$ cat config.mk
export PLATFORM = ihp-sg13g2
export DESIGN_NAME = key_repeat_ctrl
export DESIGN_NICKNAME = d
export VERILOG_FILES = /design/src/rtl/key_repeat_ctrl_pkg.sv /design/src/rtl/key_repeat_ctrl_channel.sv /design/src/rtl/key_repeat_ctrl.sv
export SDC_FILE = /design/constraint.sdc
export NUM_CORES = 1
export LEC_CHECK = 0
export BUFFER_PORTS_ARGS = -buffer_cell sg13g2_buf_2
export CAP_MARGIN = 20
export CELL_PAD_IN_SITES_DETAIL_PLACEMENT = 1
export CELL_PAD_IN_SITES_GLOBAL_PLACEMENT = 2
export CORE_MARGIN = 17
export CORE_UTILIZATION = 39
export DETAILED_ROUTE_END_ITERATION = 8
export GPL_ROUTABILITY_DRIVEN = 0
export PLACE_DENSITY = 0.78
export SLEW_MARGIN = 20
export SYNTH_ARGS = -nofsm -noshare
export SYNTH_HDL_FRONTEND = slang
export SYNTH_SLANG_ARGS = --single-unit
$ cat constraint.sdc
create_clock -name clk -period 1.65 [get_ports clk]
set_input_delay 0.33 -clock clk [delete_from_list [all_inputs] [get_ports clk]]
set_output_delay 0.33 -clock clk [all_outputs]
set_load 0.005 [all_outputs]
$ cat src/rtl/key_repeat_ctrl_pkg.sv
// Shared definitions for the key repeat controller: channel FSM encoding,
// channel indices and default timing at a 50 MHz system clock.
package key_repeat_ctrl_pkg;

  typedef enum logic [1:0] {
    ST_IDLE     = 2'd0,
    ST_DAS_WAIT = 2'd1,
    ST_REPEAT   = 2'd2
  } ch_state_e;

  localparam int unsigned NUM_CH  = 4;
  localparam int unsigned CH_LEFT  = 0;
  localparam int unsigned CH_RIGHT = 1;
  localparam int unsigned CH_ROT   = 2;
  localparam int unsigned CH_DROP  = 3;

  localparam int unsigned DEF_DEBOUNCE_CYCLES = 1000000;
  localparam int unsigned DEF_DAS_CYCLES      = 12500000;
  localparam int unsigned DEF_ARR_CYCLES      = 2500000;
  localparam logic [3:0]  DEF_REPEAT_MASK     = 4'b0011;

  function automatic int unsigned max3(input int unsigned a, input int unsigned b,
                                       input int unsigned c);
    int unsigned m;
    m = (a > b) ? a : b;
    return (m > c) ? m : c;
  endfunction

endpackage

$ cat src/rtl/key_repeat_ctrl_channel.sv
// One key: 2-flop synchronizer, debounce, press/DAS/repeat FSM. The move
// request is exported unregistered so the top can gate left/right together.
module key_channel
  import key_repeat_ctrl_pkg::*;
#(
  parameter int unsigned DEBOUNCE_CYCLES = DEF_DEBOUNCE_CYCLES,
  parameter int unsigned DAS_CYCLES      = DEF_DAS_CYCLES,
  parameter int unsigned ARR_CYCLES      = DEF_ARR_CYCLES,
  parameter bit          REPEAT_EN       = 1'b1
) (
  input  logic clk,
  input  logic resetn,
  input  logic i_key_n,
  output logic o_level,
  output logic o_pulse_c
);

  localparam int unsigned CNT_W = $clog2(max3(DEBOUNCE_CYCLES, DAS_CYCLES, ARR_CYCLES)) + 1;
  localparam logic [CNT_W-1:0] DEB_MAX  = CNT_W'(DEBOUNCE_CYCLES);
  localparam logic [CNT_W-1:0] DAS_LAST = CNT_W'(DAS_CYCLES - 1);
  localparam logic [CNT_W-1:0] ARR_LAST = CNT_W'(ARR_CYCLES - 1);

  logic             r_sync1;
  logic             r_sync2;
  logic             r_level;
  logic [CNT_W-1:0] r_deb_cnt;
  ch_state_e        r_state;
  ch_state_e        w_state_nxt;
  logic [CNT_W-1:0] r_hold;
  logic [CNT_W-1:0] w_hold_nxt;
  logic             w_pulse_nxt;
  logic             w_differ;
  logic             w_deb_done;
  logic             w_rise;
  logic             w_fall;

  // Inverted ahead of the first flop so the reset value 0 means "not pressed".
  always_ff @(posedge clk or negedge resetn) begin
    if (!resetn) begin
      r_sync1 <= 1'b0;
      r_sync2 <= 1'b0;
    end else begin
      r_sync1 <= ~i_key_n;
      r_sync2 <= r_sync1;
    end
  end

  assign w_differ   = r_sync2 ^ r_level;
  assign w_deb_done = w_differ && (r_deb_cnt == DEB_MAX);
  assign w_rise     = w_deb_done && !r_level;
  assign w_fall     = w_deb_done && r_level;

  // Debounce: count consecutive disagreeing cycles, toggle level at the limit.
  always_ff @(posedge clk or negedge resetn) begin
    if (!resetn) begin
      r_level   <= 1'b0;
      r_deb_cnt <= '0;
    end else if (!w_differ) begin
      r_deb_cnt <= '0;
    end else if (w_deb_done) begin
      r_deb_cnt <= '0;
      r_level   <= ~r_level;
    end else begin
      r_deb_cnt <= r_deb_cnt + CNT_W'(1);
    end
  end

  always_ff @(posedge clk or negedge resetn) begin
    if (!resetn) begin
      r_state <= ST_IDLE;
      r_hold  <= '0;
    end else begin
      r_state <= w_state_nxt;
      r_hold  <= w_hold_nxt;
    end
  end

  // Release wins over a repeat due in the same cycle; the hold timer saturates.
  always_comb begin
    w_state_nxt = r_state;
    w_hold_nxt  = r_hold;
    w_pulse_nxt = 1'b0;
    if (w_fall) begin
      w_state_nxt = ST_IDLE;
      w_hold_nxt  = '0;
    end else begin
      case (r_state)
        ST_IDLE: begin
          if (w_rise) begin
            w_state_nxt = ST_DAS_WAIT;
            w_hold_nxt  = '0;
            w_pulse_nxt = 1'b1;
          end
        end
        ST_DAS_WAIT: begin
          if (r_hold >= DAS_LAST) begin
            if (REPEAT_EN) begin
              w_state_nxt = ST_REPEAT;
              w_hold_nxt  = '0;
              w_pulse_nxt = 1'b1;
            end
          end else begin
            w_hold_nxt = r_hold + CNT_W'(1);
          end
        end
        ST_REPEAT: begin
          if (r_hold >= ARR_LAST) begin
            w_hold_nxt  = '0;
            w_pulse_nxt = 1'b1;
          end else begin
            w_hold_nxt = r_hold + CNT_W'(1);
          end
        end
        default: begin
          w_state_nxt = ST_IDLE;
          w_hold_nxt  = '0;
        end
      endcase
    end
  end

  assign o_level   = r_level;
  assign o_pulse_c = w_pulse_nxt;

endmodule

$ cat src/rtl/key_repeat_ctrl.sv
// Four debounced, auto-repeating key channels; simultaneous left+right
// requests cancel so the move mux never sees a contradictory command.
module key_repeat_ctrl
  import key_repeat_ctrl_pkg::*;
#(
  parameter int unsigned DEBOUNCE_CYCLES = DEF_DEBOUNCE_CYCLES,
  parameter int unsigned DAS_CYCLES      = DEF_DAS_CYCLES,
  parameter int unsigned ARR_CYCLES      = DEF_ARR_CYCLES,
  parameter logic [3:0]  REPEAT_MASK     = DEF_REPEAT_MASK
) (
  input  logic       clk,
  input  logic       resetn,
  input  logic [3:0] key_n,
  output logic [3:0] level,
  output logic [3:0] pulse
);

  logic [3:0] w_level;
  logic [3:0] w_pulse_c;
  logic [3:0] w_pulse_gated;
  logic [3:0] r_pulse;

  for (genvar gi = 0; gi < NUM_CH; gi++) begin : g_ch
    key_channel #(
      .DEBOUNCE_CYCLES (DEBOUNCE_CYCLES),
      .DAS_CYCLES      (DAS_CYCLES),
      .ARR_CYCLES      (ARR_CYCLES),
      .REPEAT_EN       (REPEAT_MASK[gi])
    ) u_ch (
      .clk       (clk),
      .resetn    (resetn),
      .i_key_n   (key_n[gi]),
      .o_level   (w_level[gi]),
      .o_pulse_c (w_pulse_c[gi])
    );
  end

  // Channel FSMs advance regardless; only the issued request is dropped.
  always_comb begin
    w_pulse_gated = w_pulse_c;
    if (w_pulse_c[CH_LEFT] && w_pulse_c[CH_RIGHT]) begin
      w_pulse_gated[CH_LEFT]  = 1'b0;
      w_pulse_gated[CH_RIGHT] = 1'b0;
    end
  end

  always_ff @(posedge clk or negedge resetn) begin
    if (!resetn) begin
      r_pulse <= '0;
    end else begin
      r_pulse <= w_pulse_gated;
    end
  end

  assign level = w_level;
  assign pulse = r_pulse;

endmodule

==> out/summary.log, run 1 <==
qor: outcome.status finished, violations left
qor: outcome.failed_checks max-fanout violations
qor: cts.tritoncts built
qor: die.start_util 39.6%
qor: timing.period_minus_slack 1.57 ns
qor: setup_path.crit_chain and4_1 > and4_1 > nand4_1 > nor4_2 > buf_2 > buf_1 > nand4_1 > xor2_1 > nor2_1
qor: cts.cts_max_path_buffers 3
qor: worst_hold_path.hold_path_sink g_ch[1].u_ch.r_sync1
qor: die.die_height 233 um
qor: routing.routed_wire_length_per_instance 24.0 um
qor: final_layout.flow.area_growth_from_synthesis 13.4%
qor: routing.drcViolationCount 0
qor: timing.max_fanout_violation_count 1
qor: synth.synth_top_flop_cell sg13g2_dfrbpq_1
qor: synth.synth_area_per_cell 17.1 um^2
qor: setup_path.r2r.worst_path.cells 9
qor: synth.synth_cell_type_count 31
qor: setup_path.crit_path_end_kind register
qor: die.floorplan.die.width 233 um
qor: worst_hold_path.hp-class in -> reg
qor: placement.place_worst_setup_slack -0.0100 ns
qor: timing.report.final.slew_viol_count 0
qor: final_layout.layout.cells.most_common sg13g2_nor2_1
qor: global_routing.grtUsageTotal 6.14%
qor: cts.post_cts_hold_buffer_count 0
qor: synth.synth-seq-area-share 53.8%
qor: timing.final_setup_viols 0
qor: synth.synth_top_cells_by_area sg13g2_dfrbpq_1 54%, sg13g2_nor2_1 8.5%, sg13g2_xnor2_1 7.1%, sg13g2_xor2_1 6.4%, sg13g2_nand3_1 2.8%
qor: final_layout.layout_common_cells 181 x sg13g2_nor2_1, 169 x sg13g2_dfrbpq_1, 78 x sg13g2_buf_1
qor: global_routing.grt_first_pass_wirelength 41000 um
qor: cts.htree_num_levels 5
qor: final_layout.finalNonFillerCells 1017
qor: pwr.powerDensity 572 nW/um^2
qor: final_layout.layout_filler_cell_count 2590
qor: pwr.power.leakage 1350 nW
qor: global_routing.vias_in_the_first_global_route 6739
qor: final_layout.finish.net_count 1015
qor: flow_run.max_capacitance_violation_count 0
qor: global_routing.grt.overflow.total 0
qor: setup_path.cpPeakStageDelay 0.23 ns
qor: timing.unrepaired_setup_endpoints_after_global_routing true
qor: placement.dpl.hpwl 17400 um
qor: routing.drtIter0Drc 240
qor: synth.ys.warnings.count 1
qor: synth.synth_fp_nets 911
qor: placement.placement.io_buffers 13
qor: cts.clk_pin_slew_worst_paths 0.03 ns
qor: synth.ys_seq_elements 170
qor: setup_path.timing.critical_path.arrival 1.81 ns
qor: setup_path.rrSetupSlack 0.08 ns
qor: timing.timing.final.crit_share 94.9%
qor: worst_hold_path.hp-start key_n[1]
qor: setup_path.rr_endpoint g_ch[1].u_ch.r_deb_cnt[20]
qor: die.tapcell.inserted 0
qor: routing.vias_per_cell 6.02
qor: setup_path.r2r_startpoint g_ch[1].u_ch.r_deb_cnt[1]
qor: timing.skew 0.00582 ns
qor: timing.fmax 639 MHz
qor: synth.postSynthCellCount 905
qor: cts.cts_sinks 170
qor: global_routing.grt_max_degree 17
qor: setup_path.critical_path.max_fanout 5
qor: cts.ctsRootBufferMaster sg13g2_buf_8
qor: setup_path.timing.critical_path.required 1.90 ns
qor: worst_hold_path.timing.hold.worst_path_depth 2
qor: routing.finalWirelength 24400 um
qor: die.io-pin-count 14
qor: timing.worst_slew_pin_slew 0.332 ns
qor: die.fp.coreArea 39100 um^2
qor: synth.yosysTopAreaCell sg13g2_dfrbpq_1
qor: synth.netlist.area_leader.share 53.8%
qor: cts.worst_skew_pair.late_latency 0.37 ns
qor: setup_path.path_class reg -> reg
qor: timing.hold_ws 0.0644 ns
qor: setup_path.critical_path.slowest_cell sg13g2_dfrbpq_1
qor: die.fp.dieArea 54400 um^2
qor: final_layout.post_route_cells_drive_above_1_share 9.64%
qor: cts.numCtsBuffers 49
qor: final_layout.antenna-diode-count 0
qor: pwr.ir_drop 13800 uV
qor: routing.antenna_violating_nets_post_route 0
qor: timing.timing.max_slew.rel_slack 86.7%
qor: global_routing.antenna_found_initial 0
qor: placement.dp.cells 947
qor: setup_path.crit_start_category register
qor: timing.timing.final.ws_setup 0.0840 ns
qor: die.fp-row-count 52
qor: timing.timing_hold_violations_final 0
qor: routing.drt-pass1-iter-count 4
qor: synth.mappedNetlistArea 15500 um^2
qor: routing.dr_total_vias 6127
report_power, final:
part	switching [mW]	internal (mW)
clock network	1.36	2.89
registers	0.0218	5.61
logic	0.104	0.0480
metal layers:
metal   part of all wire (%)  GRT usage, %  wire, um  vias to the layer above
Metal5                     0             0         0                        -
Metal4                  0.30             0        73                        0
Metal3                    44          10.1     10700                       23
Metal2                    56          15.0     13600                     2772
Metal1                     -             -         -                     3332
area by class of cell:
type                    count  area, um^2  area share, %
flip-flops and latches    170        8330           47.5
multi-input cells         630        6460           36.9
clock inverters            10        54.4          0.310
repair buffers            111         929           5.30
inverters                  47         256           1.46
clock buffers              49        1500           8.58
worst max-delay path: cells and delay by family, from the launching register on:
kind	cells	cell delay, ns
buf+inv	2	0.20
simple gates	6	0.89
flops	1	0.23
xor+xnor	1	0.13
cells in the mapped netlist, types with 2 or more instances:
cell type,instances
sg13g2_nor2_1,181
sg13g2_dfrbpq_1,170
sg13g2_xnor2_1,76
sg13g2_xor2_1,68
sg13g2_buf_1,54
sg13g2_nand2_1,54
sg13g2_nand3_1,48
sg13g2_inv_1,47
sg13g2_nand4_1,36
sg13g2_nor4_1,27
sg13g2_nor3_1,21
sg13g2_o21ai_1,20
sg13g2_a21oi_1,18
sg13g2_and4_1,16
sg13g2_and2_1,15
sg13g2_nor2b_1,11
sg13g2_or2_1,9
sg13g2_a21o_1,6
sg13g2_and3_1,5
sg13g2_nand2b_1,4
sg13g2_or4_1,4
sg13g2_buf_8,3
sg13g2_a221oi_1,2
sg13g2_nor4_2,2
sg13g2_or3_1,2
sequential cells by signal, summed over array words and instances, names as in the netlist:
name / count
g_ch.u_ch.r_sync2: 4
pulse: 4
g_ch.u_ch.r_sync1: 4
g_ch.u_ch.r_state: 6
g_ch.u_ch.r_hold: 48
g_ch.u_ch.r_deb_cnt: 100
g_ch.u_ch.o_level: 4
metrics by stage:
stage,utilization (%),instance area (um^2),TNS [ns],power (mW)
floorplan,-,15500,-0.0857,5.73
global placement,40.5,15800,0,5.83
detailed placement,40.5,15800,-0.0100,5.83
CTS,44.5,17400,0,10.1
global route,44.9,17500,-0.0767,10.3
finish,44.9,17500,0,10.0
worst max-delay path by stage:
| stage | from | endpoint | slack, ns |
|---|---|---|---|
| floorplan | g_ch[1].u_ch.r_deb_cnt[0] | g_ch[1].u_ch.r_deb_cnt[24] | -0.08 |
| global placement | g_ch[1].u_ch.r_deb_cnt[17] | g_ch[1].u_ch.r_hold[20] | 0.03 |
| detailed placement | g_ch[1].u_ch.r_deb_cnt[17] | g_ch[1].u_ch.r_hold[20] | -0.01 |
| CTS | g_ch[2].u_ch.r_deb_cnt[0] | g_ch[2].u_ch.r_deb_cnt[19] | 0.004 |
| global route | g_ch[1].u_ch.r_deb_cnt[1] | g_ch[1].u_ch.r_deb_cnt[24] | -0.02 |
| finish | g_ch[1].u_ch.r_deb_cnt[1] | g_ch[1].u_ch.r_deb_cnt[20] | 0.08 |
cells by family (layout without fill, tap and decap cells):
family | after synthesis | in the layout | share of synthesized area (%)
and+or+nand+nor | 437 | 437 | 24.7
DFF | 170 | 170 | 53.8
xor gates and xnor gates | 144 | 144 | 13.5
buffers and inverters | 105 | 217 | 4.74
AOI/OAI and AO/OA | 48 | 48 | 3.07
muxes | 1 | 1 | 0.117
repair_timing:
| action | 4_1_cts | 5_1_grt |
|---|---|---|
| pin swaps | 1 | 7 |
| gates resized for setup | 3 | 16 |
| setup buffers | 1 | 10 |
| setup endpoints to repair | 6 | 36 |
Note: power is estimated with default switching activity, not from simulation.
==> inputs of run 2 (changes only) <==
--- a/config.mk
+++ b/config.mk
@@ -10,10 +10,10 @@
 export CELL_PAD_IN_SITES_DETAIL_PLACEMENT = 1
 export CELL_PAD_IN_SITES_GLOBAL_PLACEMENT = 2
 export CORE_MARGIN = 17
-export CORE_UTILIZATION = 39
+export CORE_UTILIZATION = 40
 export DETAILED_ROUTE_END_ITERATION = 8
 export GPL_ROUTABILITY_DRIVEN = 0
-export PLACE_DENSITY = 0.78
+export PLACE_DENSITY = 0.77
 export SLEW_MARGIN = 20
 export SYNTH_ARGS = -nofsm -noshare
 export SYNTH_HDL_FRONTEND = slang
==> constraint.sdc (replaced) <==
create_clock -name clk -period 2 [get_ports clk]
set_input_delay 0.4 -clock clk [delete_from_list [all_inputs] [get_ports clk]]
set_output_delay 0.4 -clock clk [all_outputs]
set_load 0.005 [all_outputs]
==> run 2 against run 1 <==
The flow still finishes with violations (max-fanout violations). Fmax shrank 9.3%. Utilization up 0.39 points. Register-to-register slack better by 0.19 ns. Total power fell by 18%. Final cell count fell by 3.9%. Critical endpoint is now g_ch[1].u_ch.r_deb_cnt[24]. Highest routed layer unchanged.
==> out/summary.log, run 2 (same netlist as run 1, synthesis figures left out) <==
qor: cts.cts_repair_resize_count 0 [-3]
qor: cts.tritoncts built
qor: timing.period_minus_slack 1.73 ns [+0.161 ns]
qor: routing.antenna_violating_nets_post_route 0 [unchanged]
qor: final_layout.postLayoutCoreUtil 45.3% [+0.39 points]
qor: placement.dpl.hpwl 16700 um [-3.8%]
qor: setup_path.crit_path_end_kind register
qor: pwr.powerDensity 482 nW/um^2 [-16%]
qor: setup_path.r2r_startpoint g_ch[1].u_ch.r_deb_cnt[0]
qor: worst_hold_path.hp-start key_n[1]
qor: setup_path.critical_path.max_fanout 6 [+1]
qor: die.start_util 40.9% [+1.3 points]
qor: die.die_height 231 um [-1.1%]
qor: timing.hold_ws 0.135 ns [+0.0703 ns]
qor: global_routing.grt_util_metal4 0% [unchanged]
qor: cts.cts_sinks 170 [unchanged]
qor: global_routing.grt.overflow.total 0 [unchanged]
qor: timing.timing.max_slew.rel_slack 86.9% [+0.19 points]
qor: global_routing.antenna_found_initial 0 [unchanged]
qor: outcome.failed_checks max-fanout violations
qor: timing.timing_hold_violations_final 0 [unchanged]
qor: cts.ctsRootBufferMaster sg13g2_buf_8
qor: final_layout.flow.area_growth_from_synthesis 10.8%
qor: timing.unrepaired_setup_endpoints_after_global_routing false
qor: timing.worst_slew_pin_slew 0.328 ns [-0.00464 ns]
qor: global_routing.grt_max_degree 17 [unchanged]
qor: global_routing.vias_in_the_first_global_route 6546 [-2.9%]
qor: final_layout.antenna-diode-count 0 [unchanged]
qor: setup_path.startpoint g_ch[1].u_ch.r_deb_cnt[0]
qor: setup_path.path_class reg -> reg
qor: die.fp.dieArea 53200 um^2 [-2.1%]
qor: final_layout.largest_regs g_ch.u_ch.r_deb_cnt (100), g_ch.u_ch.r_hold (48), g_ch.u_ch.r_state (6)
qor: placement.placement.io_buffers 13 [unchanged]
qor: die.fp-row-count 51 [-1.9%]
qor: routing.finalWirelength 23300 um [-4.5%]
qor: global_routing.grt.busiest_layer Metal2
qor: cts.post_cts_hold_buffer_count 0 [unchanged]
qor: setup_path.crit_chain and4_1 > and4_1 > nand4_1 > nor4_2 > nand4_1 > or3_1 > a21oi_2
qor: cts.htree_num_levels 5 [unchanged]
qor: final_layout.register_area 8330 um^2 [about the same]
qor: timing.timing.final.crit_share 86.3% [-8.6 points]
qor: setup_path.timing.critical_path.arrival 1.97 ns [+0.16 ns]
qor: timing.fin_setup_tns 0 ns [unchanged]
qor: timing.report.final.slew_viol_count 0 [unchanged]
qor: final_layout.layout.cells.most_common sg13g2_nor2_1
qor: pwr.power.leakage 1300 nW [-3.5%]
qor: global_routing.metal3_use_gr 9.14% [-0.95 points]
qor: cts.count_of_buffers_added_by_post_cts_timing_repair_for_setup 0 [-1]
qor: outcome.status finished, violations left
qor: final_layout.largest_register_ff_count 100 [unchanged]
qor: cts.numCtsBuffers 49 [unchanged]
qor: global_routing.use_metal2 16.0% [+0.99 points]
qor: cts.cts_max_path_buffers 3 [unchanged]
qor: setup_path.critical_path.slowest_cell sg13g2_and4_1
qor: final_layout.layout_filler_cell_count 2478 [-4.3%]
qor: global_routing.grt_first_pass_wirelength 39900 um [-2.7%]
qor: setup_path.critical_path.n_buffers_inverters 0 [-2]
qor: pwr.ir_drop 8970 uV [-35%]
qor: die.tapcell.inserted 0 [unchanged]
qor: die.floorplan.die.width 231 um [-1.1%]
qor: timing.max_fanout_violation_count 1 [unchanged]
qor: timing.fmax 579 MHz [-9.3%]
qor: timing.skew 0.00958 ns [+0.00375 ns]
qor: setup_path.timing.critical_path.required 2.24 ns [+0.34 ns]
qor: cts.clk_pin_slew_worst_paths 0.03 ns [about the same]
qor: die.io-pin-count 14 [unchanged]
qor: setup_path.crit_start_category register
qor: final_layout.finish.net_count 975 [-3.9%]
qor: worst_hold_path.hp-class in -> reg
qor: die.fp.coreArea 37800 um^2 [-3.1%]
qor: routing.drcViolationCount 0 [unchanged]
qor: flow_run.max_capacitance_violation_count 0 [unchanged]
qor: routing.routed_wire_length_per_instance 23.9 um [-0.55%]
qor: setup_path.cpPeakStageDelay 0.25 ns [+0.02 ns]
qor: routing.drtIter0Drc 240 [unchanged]
qor: setup_path.critical-path-top-delay-family simple AND/OR/NAND/NOR gates
qor: final_layout.largest_register g_ch.u_ch.r_deb_cnt
qor: setup_path.rrSetupSlack 0.27 ns [+0.19 ns]
qor: routing.dr_total_vias 5916 [-3.4%]
qor: final_layout.post_route_cells_drive_above_1_share 7.37% [-2.3 points]
qor: final_layout.layout_common_cells 181 x sg13g2_nor2_1, 170 x sg13g2_dfrbpq_1, 76 x sg13g2_xnor2_1
qor: final_layout.multi_input_comb_area 6410 um^2 [-0.90%]
qor: cts.worst_skew_pair.late_latency 0.38 ns [about the same]
qor: routing.drt-pass1-iter-count 4 [unchanged]
qor: timing.final_setup_viols 0 [unchanged]
qor: routing.vias_per_cell 6.06 [+0.51%]
qor: global_routing.grtUsageTotal 6.09% [-0.055 points]
[run 2: changes by cell type in the layout (fill, tap and decap cells not counted), sizes merged]
cell,delta
buf,-40
[run 2: final timing paths]
path	to	cells past startpoint
min reg2reg	g_ch[0].u_ch.r_sync2	0
max reg2reg	g_ch[1].u_ch.r_deb_cnt[24]	7
min in group asynchronous	g_ch[1].u_ch.r_deb_cnt[21]	1
max in group asynchronous	g_ch[0].u_ch.r_sync1	3
min	g_ch[1].u_ch.r_sync1	2
max	g_ch[1].u_ch.r_deb_cnt[24]	7
[run 2: worst register-to-register path: cells and delay by family (launching register included)]
| kind | cells | stage delay [ns] |
|---|---|---|
| simple gates | 6 | 1.31 |
| compound gates | 1 | 0.07 |
| flops | 1 | 0.23 |
[run 2: per-layer routing]
metal   up-vias  routed length [um]
Metal3       11                9640
Metal5        -                   0
Metal4        0                  87
Metal2     2658               13600
Metal1     3247                   -
[run 2: area by class of cell]
class	count	area share [%]
Clock buffer	49	8.77
Multi-Input combinational cell	630	37.4
Inverter	47	1.49
Clock inverter	10	0.318
Timing Repair Buffer	71	3.46
Sequential cell	170	48.6
[run 2: power breakdown]
part	total [mW]	switching, mW	internal [mW]
clock	3.50	1.11	2.39
sequential	4.65	0.0192	4.63
combinational	0.118	0.0821	0.0359
total	8.27	1.22	7.05
[run 2: through the flow]
stage	setup WS (ns)	instance area (um^2)	std cells	total power, mW
after floorplan	0.254	15500	905	4.73
after global placement	0.277	15600	918	4.81
after detailed placement	0.264	15600	918	4.81
after CTS	0.243	17100	977	8.33
after global routing	0.0694	17100	977	8.50
final	0.273	17100	977	8.27
==> inputs of run 3 (changes only) <==
--- a/config.mk
+++ b/config.mk
@@ -10,11 +10,12 @@
 export CELL_PAD_IN_SITES_DETAIL_PLACEMENT = 1
 export CELL_PAD_IN_SITES_GLOBAL_PLACEMENT = 2
 export CORE_MARGIN = 17
-export CORE_UTILIZATION = 40
+export CORE_UTILIZATION = 47
 export DETAILED_ROUTE_END_ITERATION = 8
 export GPL_ROUTABILITY_DRIVEN = 0
-export PLACE_DENSITY = 0.77
+export PLACE_DENSITY = 0.88
 export SLEW_MARGIN = 20
 export SYNTH_ARGS = -nofsm -noshare
 export SYNTH_HDL_FRONTEND = slang
+export SYNTH_HIERARCHICAL = 1
 export SYNTH_SLANG_ARGS = --single-unit
==> constraint.sdc (replaced) <==
create_clock -name clk -period 2 [get_ports clk]
set_input_delay 0.4 -clock clk [delete_from_list [all_inputs] [get_ports clk]]
set_output_delay 0.4 -clock clk [all_outputs]
set_load 0.05 [all_outputs]
==> run 3 against run 2 <==
The flow still finishes with violations (max-fanout violations). Non-clock buffer count up 9. Critical path depth up 2. Clock-buffer cell count unchanged. Die area down 9.5%. Routed wire length up 15%. Total power about the same. Utilization up 8.2 points. Global-route usage up 1.5 points. Sequential share of layout area down 2.1 points. Worst setup slack worse by 0.075 ns. Clock power about the same. Worst hold slack better by 0.0050 ns. Critical path type unchanged.
==> out/summary.log, run 3 <==
qor: pwr.clock_power_share 42.3% [about the same]
qor: synth.synth-seq-area-share 51.6% [-2.3 points]
qor: die.fp.coreArea 33500 um^2 [-11%]
qor: global_routing.grtUsageTotal 7.55% [+1.5 points]
qor: routing.antenna_violating_nets_post_route 0 [unchanged]
qor: global_routing.vias_in_the_first_global_route 7191 [+9.9%]
qor: outcome.failed_checks max-fanout violations
qor: timing.report.final.slew_viol_count 0 [unchanged]
qor: timing.worst_slew_pin_slew 0.374 ns [+0.0463 ns]
qor: final_layout.finish.net_count 1040 [+6.7%]
qor: timing.period_minus_slack 1.80 ns [+0.0752 ns]
qor: placement.placement.io_buffers 13 [unchanged]
qor: setup_path.crit_path_end_kind register
qor: setup_path.critical_path.max_fanout 7 [+1]
qor: timing.hold_ws 0.140 ns [+0.00503 ns]
qor: synth.ys.warnings.count 7 [+6]
qor: pwr.powerDensity 461 nW/um^2 [-4.4%]
qor: routing.finalWirelength 26700 um [+15%]
qor: cts.htree_num_levels 5 [unchanged]
qor: synth.netlist.area_leader.share 51.6% [-2.3 points]
qor: placement.dpl.hpwl 19000 um [+13%]
qor: timing.skew 0.00562 ns [-0.00396 ns]
qor: die.fp-row-count 48 [-5.9%]
qor: setup_path.crit_chain or4_2 > nor3_1 > and3_2 > a21o_1 > buf_1 > buf_1 > nand3_1 > o21ai_1 > nor3_1
qor: routing.routed_wire_length_per_instance 25.7 um [+7.4%]
qor: global_routing.antenna_found_initial 0 [unchanged]
qor: die.fp.dieArea 48100 um^2 [-9.5%]
qor: worst_hold_path.timing.hold.worst_path_depth 2 [unchanged]
qor: routing.vias_per_cell 6.52 [+7.7%]
qor: synth.synth_area_per_cell 17.2 um^2 [+0.87%]
qor: global_routing.grt_max_degree 17 [unchanged]
qor: timing.timing_hold_violations_final 0 [unchanged]
qor: pwr.p_comb_share 1.5% [about the same]
qor: synth.netlist_top_cells_count 170 x sg13g2_dfrbpq_1, 144 x sg13g2_nor2_1, 65 x sg13g2_xnor2_1
qor: setup_path.r2r.worst_path.cells 9 [+2]
qor: global_routing.grt.overflow.total 0 [unchanged]
qor: final_layout.post_route_cells_drive_above_1_share 8.54% [+1.2 points]
qor: final_layout.layout_common_cells 170 x sg13g2_dfrbpq_1, 144 x sg13g2_nor2_1, 65 x sg13g2_xnor2_1
qor: routing.drcViolationCount 0 [unchanged]
qor: setup_path.rrSetupSlack 0.20 ns [-0.08 ns]
qor: cts.worst_skew_pair.late_latency 0.37 ns [about the same]
qor: final_layout.layout.cells.most_common sg13g2_dfrbpq_1
qor: timing.unrepaired_setup_endpoints_after_global_routing false
qor: routing.dr_total_vias 6796 [+15%]
qor: setup_path.startpoint g_ch[0].u_ch/r_deb_cnt[0]
qor: outcome.status finished, violations left
qor: synth.mappedNetlistArea 16200 um^2 [+4.4%]
qor: cts.tritoncts built
qor: routing.drt-pass1-iter-count 4 [unchanged]
qor: setup_path.crit_start_category register
qor: final_layout.largest_register_ff_count 100 [unchanged]
qor: routing.drtIter0Drc 288 [+20%]
qor: synth.yosysMostFrequentCell sg13g2_dfrbpq_1
qor: placement.place_worst_setup_slack 0.182 ns [-0.0811 ns]
qor: cts.clk_pin_slew_worst_paths 0.03 ns [about the same]
qor: setup_path.critical-path-top-delay-family simple AND/OR/NAND/NOR gates
qor: synth.synth_cell_type_count 38 [+23%]
qor: cts.cts_max_path_buffers 3 [unchanged]
qor: final_layout.postLayoutCoreUtil 53.5% [+8.2 points]
qor: final_layout.largest_regs g_ch.u_ch/r_deb_cnt (100), g_ch.u_ch/r_hold (48), g_ch.u_ch/r_state (6)
qor: synth.synth_top_cells_by_area sg13g2_dfrbpq_1 52%, sg13g2_nor2_1 6.5%, sg13g2_xnor2_1 5.8%, sg13g2_xor2_1 4.1%, sg13g2_nand3_1 2.8%
qor: pwr.ir_drop 4800 uV [-46%]
qor: timing.timing.final.ws_setup 0.198 ns [-0.0752 ns]
qor: worst_hold_path.hp-class in -> reg
qor: die.floorplan.die.width 219 um [-4.9%]
qor: flow_run.max_capacitance_violation_count 0 [unchanged]
qor: die.die_height 219 um [-4.9%]
qor: timing.timing.final.crit_share 90.1% [+3.8 points]
qor: pwr.switching_power_of_the_nets 1.22 mW [about the same]
qor: timing.timing.max_slew.rel_slack 85.1% [-1.8 points]
qor: cts.cts_sinks 170 [unchanged]
qor: setup_path.path_class reg -> reg
qor: synth.synth_fp_nets 943 [+3.5%]
qor: final_layout.antenna-diode-count 0 [unchanged]
qor: final_layout.fin_area 17900 um^2 [+4.6%]
qor: cts.post_cts_hold_buffer_count 0 [unchanged]
qor: pwr.cell_internal_pwr 7.05 mW [about the same]
qor: timing.final_setup_viols 0 [unchanged]
qor: setup_path.critical_path_depth 9 [+2]
qor: setup_path.cpPeakStageDelay 0.27 ns [+0.02 ns]
qor: die.tapcell.inserted 0 [unchanged]
qor: cts.numCtsBuffers 49 [unchanged]
qor: setup_path.timing.critical_path.required 2.25 ns [about the same]
qor: cts.ctsRootBufferMaster sg13g2_buf_8
qor: die.io-pin-count 14 [unchanged]
qor: synth.synth_top_flop_cell sg13g2_dfrbpq_1
qor: global_routing.grt_first_pass_wirelength 44500 um [+12%]
qor: placement.dpl-instance-area 16400 um^2 [+4.9%]
qor: cts.cts_repair_resize_count 0 [unchanged]
qor: setup_path.critical_path.slowest_cell sg13g2_or4_2
qor: final_layout.flow.area_growth_from_synthesis 11.0%
qor: final_layout.largest_register g_ch.u_ch/r_deb_cnt
qor: setup_path.cp-endpoint g_ch[0].u_ch/r_hold[2]
qor: setup_path.critical_path.n_buffers_inverters 2 [+2]
qor: pwr.sw_frac_of_total 14.7% [about the same]
qor: timing.fin_setup_tns 0 ns [unchanged]
qor: pwr.power.leakage 972 nW [-25%]
qor: setup_path.rr_endpoint g_ch[0].u_ch/r_hold[2]
qor: setup_path.r2r_startpoint g_ch[0].u_ch/r_deb_cnt[0]
qor: synth.postSynthCellCount 937 [+3.5%]
qor: setup_path.timing.critical_path.arrival 2.05 ns [+0.08 ns]
qor: synth.yosysTopAreaCell sg13g2_dfrbpq_1
qor: die.start_util 48.2% [+7.3 points]
qor: timing.max_fanout_violation_count 1 [unchanged]
qor: timing.fmax 555 MHz [-4.2%]
qor: final_layout.layout_filler_cell_count 2154 [-13%]
qor: synth.ys_seq_elements 170 [unchanged]
qor: pwr.seq_power_share 56.2% [about the same]
[run 3: changes by cell type after synthesis, moves of 8 or more]
cell | before | now
sg13g2_buf_1 | 54 | 13
sg13g2_nor2_1 | 181 | 144
sg13g2_o21ai_1 | 20 | 43
sg13g2_xor2_1 | 68 | 46
sg13g2_a21oi_1 | 18 | 37
sg13g2_or3_1 | 2 | 19
sg13g2_nor3_1 | 21 | 35
sg13g2_xnor2_1 | 76 | 65
sg13g2_buf_2 | 0 | 9
sg13g2_inv_1 | 47 | 38
sg13g2_and3_1 | 5 | 13
sg13g2_and4_1 | 16 | 24
sg13g2_or2_1 | 9 | 17
[run 3: logic make-up after synthesis]
logic type	share of synthesized area, %
buf+inv	3.84
compound gates	5.92
simple gates	28.0
flops	51.6
mux	0.674
xor+xnor	9.97
[run 3: routing by layer]
layer	up-vias	wire [um]	global-route usage, %
Metal3	82	11300	11.4
Metal4	4	489	0
Metal2	3130	15000	19.7
Metal1	3580	-	-
Metal5	-	11	0
[run 3: final cells by class]
class,count,area [um^2],area share [%]
sequential,170,8330,46.4
multi-input combinational,695,7200,40.2
clock buffer,49,1500,8.39
timing repair buffer,80,631,3.52
inverter,38,207,1.15
clock inverter,10,54.4,0.304
[run 3: worst register-to-register path, delay by kind of cell (launching register included)]
family,cells,stage delay [ns]
AOI/OAI and AO/OA,2,0.25
and+or+nand+nor,5,0.84
buffers and inverters,2,0.38
DFF,1,0.22
[run 3: worst min path at each step]
stage                         startpoint                   end  slack [ns]
detailed placement  g_ch[2].u_ch/r_sync1  g_ch[2].u_ch/r_sync2        0.19
CTS                             key_n[3]  g_ch[3].u_ch/r_sync1        0.11
finish                          key_n[1]  g_ch[1].u_ch/r_sync1        0.14
floorplan           g_ch[0].u_ch/r_sync1  g_ch[0].u_ch/r_sync2        0.18
global route                    key_n[0]  g_ch[0].u_ch/r_sync1        0.11
global placement    g_ch[0].u_ch/r_sync1  g_ch[0].u_ch/r_sync2        0.18
[run 3: through the flow]
stage	power, mW	instances
final	8.27	1042
after detailed placement	4.81	981
after floorplan	4.73	937
after global routing	8.49	1042
after global placement	4.81	980
after CTS	8.32	1040
[run 3: power groups by stage]
stage / sequential [mW] / clock [mW] / combinational (mW)
CTS: 4.65 / 3.55 / 0.125
finish: 4.65 / 3.50 / 0.121
global placement: 4.69 / 0 / 0.120
global route: 4.65 / 3.71 / 0.138
detailed placement: 4.69 / 0 / 0.124
floorplan: 4.68 / 0 / 0.0456
[run 3: what timing repair did]
item                       in CTS  in global routing
setup endpoints to repair       0                  6
hold endpoints to repair        0                  0
setup buffers                   0                  2
